==> src/rtl/prog_shift_reg_if.sv <==
// Bus bundle for prog_shift_reg: request/operand signals from the
// requester plus register contents and status back from the engine.
interface prog_shift_reg_if #(
  parameter int unsigned N  = 8,
  parameter int unsigned AW = $clog2(N) + 1
);
  logic          start;
  logic [2:0]    op;
  logic [AW-1:0] amt;
  logic          sin;
  logic [N-1:0]  D;
  logic [N-1:0]  Q;
  logic          cout;
  logic          busy;
  logic          done;

  // Requester side.
  modport master (
    output start, op, amt, sin, D,
    input  Q, cout, busy, done
  );

  // Shift engine side.
  modport slave (
    input  start, op, amt, sin, D,
    output Q, cout, busy, done
  );
endinterface

==> src/rtl/prog_shift_reg.sv <==
// Multi-mode shift engine: parallel load, or a programmed multi-position
// shift/rotate carried out STEP positions per clock under a start/busy/done
// handshake. cout reports the last bit shifted or rotated out.
module prog_shift_reg #(
  parameter int unsigned N    = 8,
  parameter int unsigned STEP = 1
) (
  input logic             clk,
  input logic             n_reset,
  prog_shift_reg_if.slave bus
);

  localparam int unsigned AW = $clog2(N) + 1;

  localparam logic [2:0] OpLoad = 3'b000;
  localparam logic [2:0] OpShl  = 3'b001;
  localparam logic [2:0] OpShr  = 3'b010;
  localparam logic [2:0] OpAsr  = 3'b011;
  localparam logic [2:0] OpRol  = 3'b100;
  localparam logic [2:0] OpRor  = 3'b101;

  localparam logic [AW-1:0] NW    = AW'(N);
  localparam logic [AW-1:0] StepW = AW'(STEP);

  typedef enum logic [0:0] {StIdle, StRun} state_e;

  state_e        state_q, state_d;
  logic [N-1:0]  q_q, q_d;
  logic          cout_q, cout_d;
  logic [2:0]    op_q, op_d;
  logic [AW-1:0] cnt_q, cnt_d;
  logic          done_q, done_d;

  logic [AW-1:0] amt_clamp;
  logic [AW-1:0] step_k;
  logic [AW-1:0] cnt_next;
  logic [N-1:0]  shift_q;
  logic          shift_out;

  // Distance clamp at capture and positions moved this clock.
  always_comb begin
    amt_clamp = (bus.amt > NW) ? NW : bus.amt;
    step_k    = (cnt_q < StepW) ? cnt_q : StepW;
    cnt_next  = cnt_q - step_k;
  end

  // One step of up to STEP positions, built as a chain of single-position
  // moves; the last bit leaving the chain is the required cout.
  always_comb begin
    shift_q   = q_q;
    shift_out = cout_q;
    for (int unsigned i = 0; i < STEP; i++) begin
      if (AW'(i) < step_k) begin
        case (op_q)
          OpShl: begin
            shift_out = shift_q[N-1];
            shift_q   = {shift_q[N-2:0], bus.sin};
          end
          OpShr: begin
            shift_out = shift_q[0];
            shift_q   = {bus.sin, shift_q[N-1:1]};
          end
          OpAsr: begin
            // Sign bit never changes under ASR, so re-copying it each
            // single move matches sampling it once before the step.
            shift_out = shift_q[0];
            shift_q   = {shift_q[N-1], shift_q[N-1:1]};
          end
          OpRol: begin
            shift_out = shift_q[N-1];
            shift_q   = {shift_q[N-2:0], shift_q[N-1]};
          end
          OpRor: begin
            shift_out = shift_q[0];
            shift_q   = {shift_q[0], shift_q[N-1:1]};
          end
          default: ;
        endcase
      end
    end
  end

  // Next-state logic for the IDLE/RUN controller and datapath.
  always_comb begin
    state_d = state_q;
    q_d     = q_q;
    cout_d  = cout_q;
    op_d    = op_q;
    cnt_d   = cnt_q;
    done_d  = 1'b0;
    case (state_q)
      StIdle: begin
        if (bus.start) begin
          if (bus.op == OpLoad) begin
            q_d    = bus.D;
            done_d = 1'b1;
          end else if (bus.op > OpRor || amt_clamp == '0) begin
            // Reserved op or zero distance: acknowledge without change.
            done_d = 1'b1;
          end else begin
            op_d    = bus.op;
            cnt_d   = amt_clamp;
            state_d = StRun;
          end
        end
      end
      StRun: begin
        q_d    = shift_q;
        cout_d = shift_out;
        cnt_d  = cnt_next;
        if (cnt_next == '0) begin
          state_d = StIdle;
          done_d  = 1'b1;
        end
      end
      default: state_d = StIdle;
    endcase
  end

  // State registers with asynchronous active-low reset.
  always_ff @(posedge clk or negedge n_reset) begin
    if (!n_reset) begin
      state_q <= StIdle;
      q_q     <= '0;
      cout_q  <= 1'b0;
      op_q    <= OpLoad;
      cnt_q   <= '0;
      done_q  <= 1'b0;
    end else begin
      state_q <= state_d;
      q_q     <= q_d;
      cout_q  <= cout_d;
      op_q    <= op_d;
      cnt_q   <= cnt_d;
      done_q  <= done_d;
    end
  end

  assign bus.Q    = q_q;
  assign bus.cout = cout_q;
  assign bus.busy = (state_q == StRun);
  assign bus.done = done_q;

endmodule

==> src/flat_wrapper.sv <==
// flat-port wrapper written by rule: the top's interface ports become plain ports
module prog_shift_reg_flat 
#(
  parameter int unsigned N    = 8,
  parameter int unsigned STEP = 1
)
  (clk, n_reset, bus_start, bus_op, bus_amt, bus_sin, bus_D, bus_Q, bus_cout, bus_busy, bus_done);
  prog_shift_reg_if #(.N(N)) bus_i ();
  input logic clk;
  input logic n_reset;
  input wire logic [$bits(bus_i.start)-1:0] bus_start;
  input wire logic [$bits(bus_i.op)-1:0] bus_op;
  input wire logic [$bits(bus_i.amt)-1:0] bus_amt;
  input wire logic [$bits(bus_i.sin)-1:0] bus_sin;
  input wire logic [$bits(bus_i.D)-1:0] bus_D;
  output wire logic [$bits(bus_i.Q)-1:0] bus_Q;
  output wire logic [$bits(bus_i.cout)-1:0] bus_cout;
  output wire logic [$bits(bus_i.busy)-1:0] bus_busy;
  output wire logic [$bits(bus_i.done)-1:0] bus_done;
  assign bus_i.start = bus_start;
  assign bus_i.op = bus_op;
  assign bus_i.amt = bus_amt;
  assign bus_i.sin = bus_sin;
  assign bus_i.D = bus_D;
  assign bus_Q = bus_i.Q;
  assign bus_cout = bus_i.cout;
  assign bus_busy = bus_i.busy;
  assign bus_done = bus_i.done;
  prog_shift_reg #(.N(N), .STEP(STEP)) u_core (.clk(clk), .n_reset(n_reset), .bus(bus_i));
endmodule
==> config.mk <==
export PLATFORM = ihp-sg13g2
export DESIGN_NAME = prog_shift_reg_flat
export DESIGN_NICKNAME = d
export VERILOG_FILES = /design/src/rtl/prog_shift_reg_if.sv /design/src/rtl/prog_shift_reg.sv /design/src/flat_wrapper.sv
export SDC_FILE = /design/constraint.sdc
export NUM_CORES = 1
export LEC_CHECK = 0
export ABC_AREA = 1
export BUFFER_PORTS_ARGS = -buffer_cell sg13g2_buf_2
export CORE_MARGIN = 20
export CORE_UTILIZATION = 40
export CTS_CLUSTER_SIZE = 5
export DETAILED_ROUTE_END_ITERATION = 16
export GPL_ROUTABILITY_DRIVEN = 0
export PLACE_DENSITY_LB_ADDON = 0.08
export SLEW_MARGIN = 20
export SYNTH_ARGS = -nofsm -noshare
export SYNTH_HDL_FRONTEND = slang
export SYNTH_SLANG_ARGS = --single-unit
==> constraint.sdc <==
create_clock -name clk -period 1.5 [get_ports clk]
set_input_delay 0.15 -clock clk [delete_from_list [all_inputs] [get_ports clk]]
set_output_delay 0.15 -clock clk [all_outputs]
set_load 0.01 [all_outputs]
==> results of run 1 <==
==> through the flow <==
step / hold slack, ns / util [%] / setup WS, ns / area, um^2 / instances
2_1_floorplan: 0.247 / - / 0.660 / 2120 / 172
3_3_place_gp: 0.289 / 48.7 / 0.441 / 2400 / 206
3_5_place_dp: 0.280 / 48.7 / 0.440 / 2400 / 206
4_1_cts: 0.126 / 50.4 / 0.429 / 2490 / 213
5_1_grt: 0.128 / 50.4 / 0.268 / 2490 / 213
6_report: 0.134 / 50.4 / 0.442 / 2490 / 213
==> critical path, stage by stage (launching register included) <==
cell and delay, ns:
dfrbpq_1 0.23, inv_2 0.07, nand3_1 0.08, buf_1 0.16, nand2_2 0.13, nand2_1 0.06
nand3_1 0.09, nand2_1 0.05, nand2_1 0.06, nand2_1 0.03
==> registers in the layout, indices dropped and copies added (netlist names) <==
register	cells
u_core.bus.Q	8
u_core.bus.busy	1
u_core.bus.cout	1
u_core.bus.done	1
u_core.cnt_q	4
u_core.op_q	3
==> cell usage in the layout, fill, tap and decap left out <==
cell and n:
nor2_2 1, nand2b_1 4, buf_4 5, xnor2_1 1, a21oi_1 4, nand3_1 28
nand3b_1 1, buf_2 29, nor3_1 4, nand2_2 3, inv_1 17, a21o_1 1
o21ai_1 8, inv_2 1, dfrbpq_1 18, buf_1 9, nand2_1 65, nor2_1 9
inv_4 2, nor2b_1 3
==> path summary, 6_finish.rpt <==
kind                            cells past startpoint             from               to  slack [ns]
worst max-delay path                                9   u_core.op_q[1]  u_core.bus.Q[4]        0.44
worst min-delay path                                3        bus_op[0]   u_core.op_q[0]        0.13
worst max register to register                      9   u_core.op_q[1]  u_core.bus.Q[4]        0.44
worst min register to register                      2  u_core.bus.cout  u_core.bus.cout        0.29
max in group asynchronous                           2          n_reset   u_core.op_q[1]        1.04
min in group asynchronous                           1          n_reset  u_core.bus.Q[4]        0.16
==> cells by family after synthesis <==
kind of cell | after synthesis | synth area share [%]
AOI/OAI and AO/OA | 13 | 5.74
xor gates and xnor gates | 1 | 0.685
buffers and inverters | 22 | 7.28
and+or+nand+nor | 118 | 44.7
DFF | 18 | 41.6
==> power by group through the flow <==
stage | logic [mW] | registers [mW] | clock network [mW]
6_report | 0.984 | 1.10 | 0.244
3_3_place_gp | 0.982 | 1.11 | 0
4_1_cts | 0.997 | 1.10 | 0.251
2_1_floorplan | 0.675 | 1.11 | 0
5_1_grt | 1.15 | 1.12 | 0.277
3_5_place_dp | 0.991 | 1.11 | 0
==> routing by layer <==
layer	GRT usage (%)	routed length, um	vias up
Metal1	-	-	643
Metal2	14.0	2360	504
Metal3	7.84	1850	19
Metal4	0.193	114	0
Metal5	0	0	-
==> layout make-up <==
class                   count  area, um^2  share of cell area (%)
clock buffers               5        72.6                    2.92
flip-flops and latches     18         882                    35.4
clock inverters             2        10.9                   0.438
repair buffers             38         328                    13.2
inverters                  18         111                    4.45
multi-input cells         132        1080                    43.5
==> reports/metrics.yaml, run 1 <==
fp.dieH_um: 113
outcome: "finished, final reports clean"
cp-start-kind: "flop"
initial_core_util_pct: 43.0
synthTopCellsByCount: "nand2_1, nand3_1, dfrbpq_1"
yosysUniqueCellTypes: 19
cts_resized: 0
syn-num-nets: 191
tap_cells: 0
worst_slew_pin_slew_ns: 0.230
htreeDepth: 2
fmax_mhz: 945
cp.required_ns: 1.58
routedWlPerCell_um: 20.3
pwr-share-seq_pct: 47.3
crit_path_end_kind: "flop"
layout-drive-gt1-share_pct: 19.2
grt_pass1_wl_mm: 7.29
drc: 0
diodes: 0
worstSetupPathType: "flop to flop"
p_per_area_nw_per_um2: 936
postRouteAntennaNets: 0
fp.dieW_um: 113
finalCriticalPeriod_ns: 1.06
fillerInstances: 318
tritoncts: "done"
rsz0062_at_grt: "false"
synth.area.top_cells: "dfrbpq_1, nand2_1, nand3_1"
fin_tns_setup_ns: 0
route.vias.total: 1166
p_sw_share_pct: 35.5
clock-root-buffer: "buf_4"
die_area_um2: 12700
port_buffers: 29
core_um2: 4930
cts_setup_buffers: 0
finalNetCount: 232
p_sw_uw: 827
syn_to_final_growth_pct: 17.4
synth_warnings: 1
first_pass_iters: 4
yosys.area.top_type_share_pct: 41.6
synth_seq_cells: 18
p_comb_share_pct: 42.3
path_clk_slew_ns: 0.04
hold_class: "primary input to flop"
grt_pass1_vias: 1232
antenna_found_initial: 0
via_per_inst: 5.47
pwr-share-clk_pct: 10.5
synth_largest_area_cell: "dfrbpq_1"
dpl.hpwl_mm: 3.54
cts.sinks: 18
grt_overflow: 0
drv_fanout: 0
clk_latency_ns: 0.19
synth_cells: 172
report.final.slew_viol_count: 0
setup_viol: 0
rows: 18
skew_ns: 0.00612
power_leakage_nw: 159
irDropWorstVdd_mv: 9.26
grt_max_degree: 9
maxCapViolCount: 0
yosysSeqAreaShare_pct: 41.6
yosysMostFrequentCell: "nand2_1"
p_int_mw: 1.50
post-route-period-util_pct: 70.5
drt_wl_total_mm: 4.32
grtUsageTotal_pct: 5.29
slew_headroom_pct: 90.8
cp_max_fo: 7
syn_area_um2: 2120
syn-mean-instance-area_um2: 12.3
crit_arrival_ns: 1.14
cts_buffer_depth: 2
ios: 30
drt-initial-drc-count: 91
finalHoldViolCount: 0
cts_buffers: 5
totalPowerFinal_mw: 2.33
synth_ff_type: "dfrbpq_1"
cts_hold_buf: 0
Power figures use the tool's default switching activity.
==> inputs of run 2 (changes only) <==
==> constraint.sdc (replaced) <==
create_clock -name clk -period 1 [get_ports clk]
set_input_delay 0.1 -clock clk [delete_from_list [all_inputs] [get_ports clk]]
set_output_delay 0.1 -clock clk [all_outputs]
set_load 0.01 [all_outputs]
==> run 2 against run 1 <==
Effect of this change:
- wire length is 3.4% higher
- design area is 3.5% higher
- maximum frequency is 13% higher
- register-to-register slack worse by 0.37 ns
- utilization is 1.8 points higher
- critical path type unchanged
- critical endpoint is now u_core.bus.Q[7]
==> reports/metrics.yaml, run 2 (synthesized netlist as in run 1, its figures left out) <==
route.vias.total: 1181  # +1.3%
antenna_found_initial: 0  # unchanged
die_area_um2: 12700  # unchanged
port_buffers: 29  # unchanged
core_um2: 4930  # unchanged
grt_overflow: 0  # unchanged
diodes: 0  # unchanged
critPathMaxStageDelay_ns: 0.22  # about the same
largest_register_ff_count: 8  # unchanged
r2r-start: "u_core.op_q[2]"
grt_max_degree: 9  # unchanged
drv_fanout: 0  # unchanged
crit_arrival_ns: 1.00  # -0.14 ns
slew_headroom_pct: 90.5  # -0.37 points
fp.dieW_um: 113  # unchanged
routedWlPerCell_um: 20.1  # -0.83%
path_depth: 8  # -1
fmax_mhz: 1070  # +13%
fin_tns_setup_ns: 0  # unchanged
crit_path_end: "u_core.bus.Q[7]"
tap_cells: 0  # unchanged
final_common_cell: "nand2_1"
path_buf_inv: 1  # -1
cts_buffer_depth: 2  # unchanged
hold_class: "primary input to flop"
irDropWorstVdd_mv: 9.96  # +7.5%
p_per_area_nw_per_um2: 1400  # +50%
drt-initial-drc-count: 67  # -26%
fp.dieH_um: 113  # unchanged
postRouteAntennaNets: 0  # unchanged
rrSetupSlack_ns: 0.07  # -0.37 ns
dpl.hpwl_mm: 3.61  # +2.0%
final_cell_mix: "nand2_1, buf_2, nand3_1"
clk_latency_ns: 0.19  # about the same
grtUsageTotal_pct: 5.51  # +0.21 points
maxCapViolCount: 0  # unchanged
finalHoldViolCount: 0  # unchanged
whs_ns: 0.0807  # -0.0534 ns
crit_path_end_kind: "flop"
syn_to_final_growth_pct: 21.5
tritoncts: "done"
worstSetupPathType: "flop to flop"
cts_hold_buf: 0  # unchanged
cp.required_ns: 1.07  # -0.51 ns
initial_core_util_pct: 43.0  # unchanged
drc: 0  # unchanged
layout-drive-gt1-share_pct: 22.1  # +2.8 points
path_clk_slew_ns: 0.04  # about the same
seq_area_um2: 889  # +0.82%
ios: 30  # unchanged
rows: 18  # unchanged
skew_ns: 0.00548  # -0.000638 ns
cts.sinks: 18  # unchanged
multi_input_area_um2: 1090  # +0.67%
cts_buffers: 5  # unchanged
post-route-period-util_pct: 93.2  # +23 points
grt_pass1_wl_mm: 7.51  # +3.1%
worst_slew_pin_slew_ns: 0.239  # +0.00916 ns
grt_pass1_vias: 1249  # +1.4%
crit_start: "u_core.op_q[2]"
worst_path_most_repeated_cell: "nand2_1"
outcome: "finished, final reports clean"
path_cells: "inv_4 -> nand2_2 -> nor2_1 -> nand3b_1 -> nand2_1 -> nor2_1 -> nand2_1 -> nand2_1"
r2r_cells: 8  # -1
cp-start-kind: "flop"
rsz0062_at_grt: "true"
cp_max_fo: 6  # -1
via_per_inst: 5.32  # -2.8%
setup_viol: 0  # unchanged
fillerInstances: 326  # +2.5%
r2r_end: "u_core.bus.Q[7]"
htreeDepth: 2  # unchanged
first_pass_iters: 4  # unchanged
clock-root-buffer: "buf_4"
slowest_stage: "dfrbpq_2"
crit_family: "simple AND/OR/NAND/NOR gates"
report.final.slew_viol_count: 0  # unchanged
finalNetCount: 241  # +3.9%
drt_wl_total_mm: 4.47  # +3.4%
power_leakage_nw: 152  # -4.4%
finalCriticalPeriod_ns: 0.932  # -0.126 ns
==> run 2: worst min-delay path by stage <==
stage	start	endpoint	slack, ns	cells after the start
2_1_floorplan	n_reset	u_core.bus.Q[0]	0.20	0
3_3_place_gp	bus_op[0]	u_core.op_q[0]	0.27	3
3_5_place_dp	bus_op[0]	u_core.op_q[0]	0.28	3
4_1_cts	bus_op[0]	u_core.op_q[0]	0.07	3
5_1_grt	n_reset	u_core.bus.Q[2]	0.09	1
6_report	bus_op[0]	u_core.op_q[0]	0.08	3
==> run 2: what timing repair did <==
item,CTS,global route
endpoints found under the setup margin,0,9
resized for setup,0,9
setup buffers,0,4
==> run 2: final cells by class <==
class / count / area share, %
sequential: 18 / 34.5
multi-input combinational: 132 / 42.4
clock inverter: 2 / 0.423
clock buffer: 5 / 2.82
timing repair buffer: 47 / 15.4
inverter: 18 / 4.44
==> run 2: through the flow <==
step / setup slack, ns / power, mW / cells / cell area [um^2] / util, %
floorplan: 0.160 / 2.68 / 172 / 2120 / -
global placement: 0.0593 / 3.16 / 211 / 2440 / 49.5
detailed placement: 0.0607 / 3.19 / 211 / 2440 / 49.5
CTS: 0.0340 / 3.56 / 218 / 2520 / 51.2
global route: -0.0338 / 3.94 / 222 / 2570 / 52.2
finish: 0.0679 / 3.61 / 222 / 2570 / 52.2
==> run 2: worst register-to-register path, stage delays in order (launching register included) <==
cell	delay, ns
dfrbpq_2	0.22
inv_4	0.04
nand2_2	0.10
nor2_1	0.10
nand3b_1	0.09
nand2_1	0.09
nor2_1	0.08
nand2_1	0.06
nand2_1	0.03
==> run 2: metal layers <==
metal	vias up	routed length [um]	share of wire, %	global-route usage (%)
Metal2	511	2540	57	15.0
Metal5	-	0	0	0
Metal4	0	60	1.3	0
Metal3	10	1860	42	7.93
Metal1	660	-	-	-
==> run 2: report_power, final <==
group	internal [mW]	total (mW)	switching, mW
clock	0.190	0.363	0.174
sequential	1.48	1.67	0.187
combinational	0.665	1.58	0.915
total	2.33	3.61	1.28
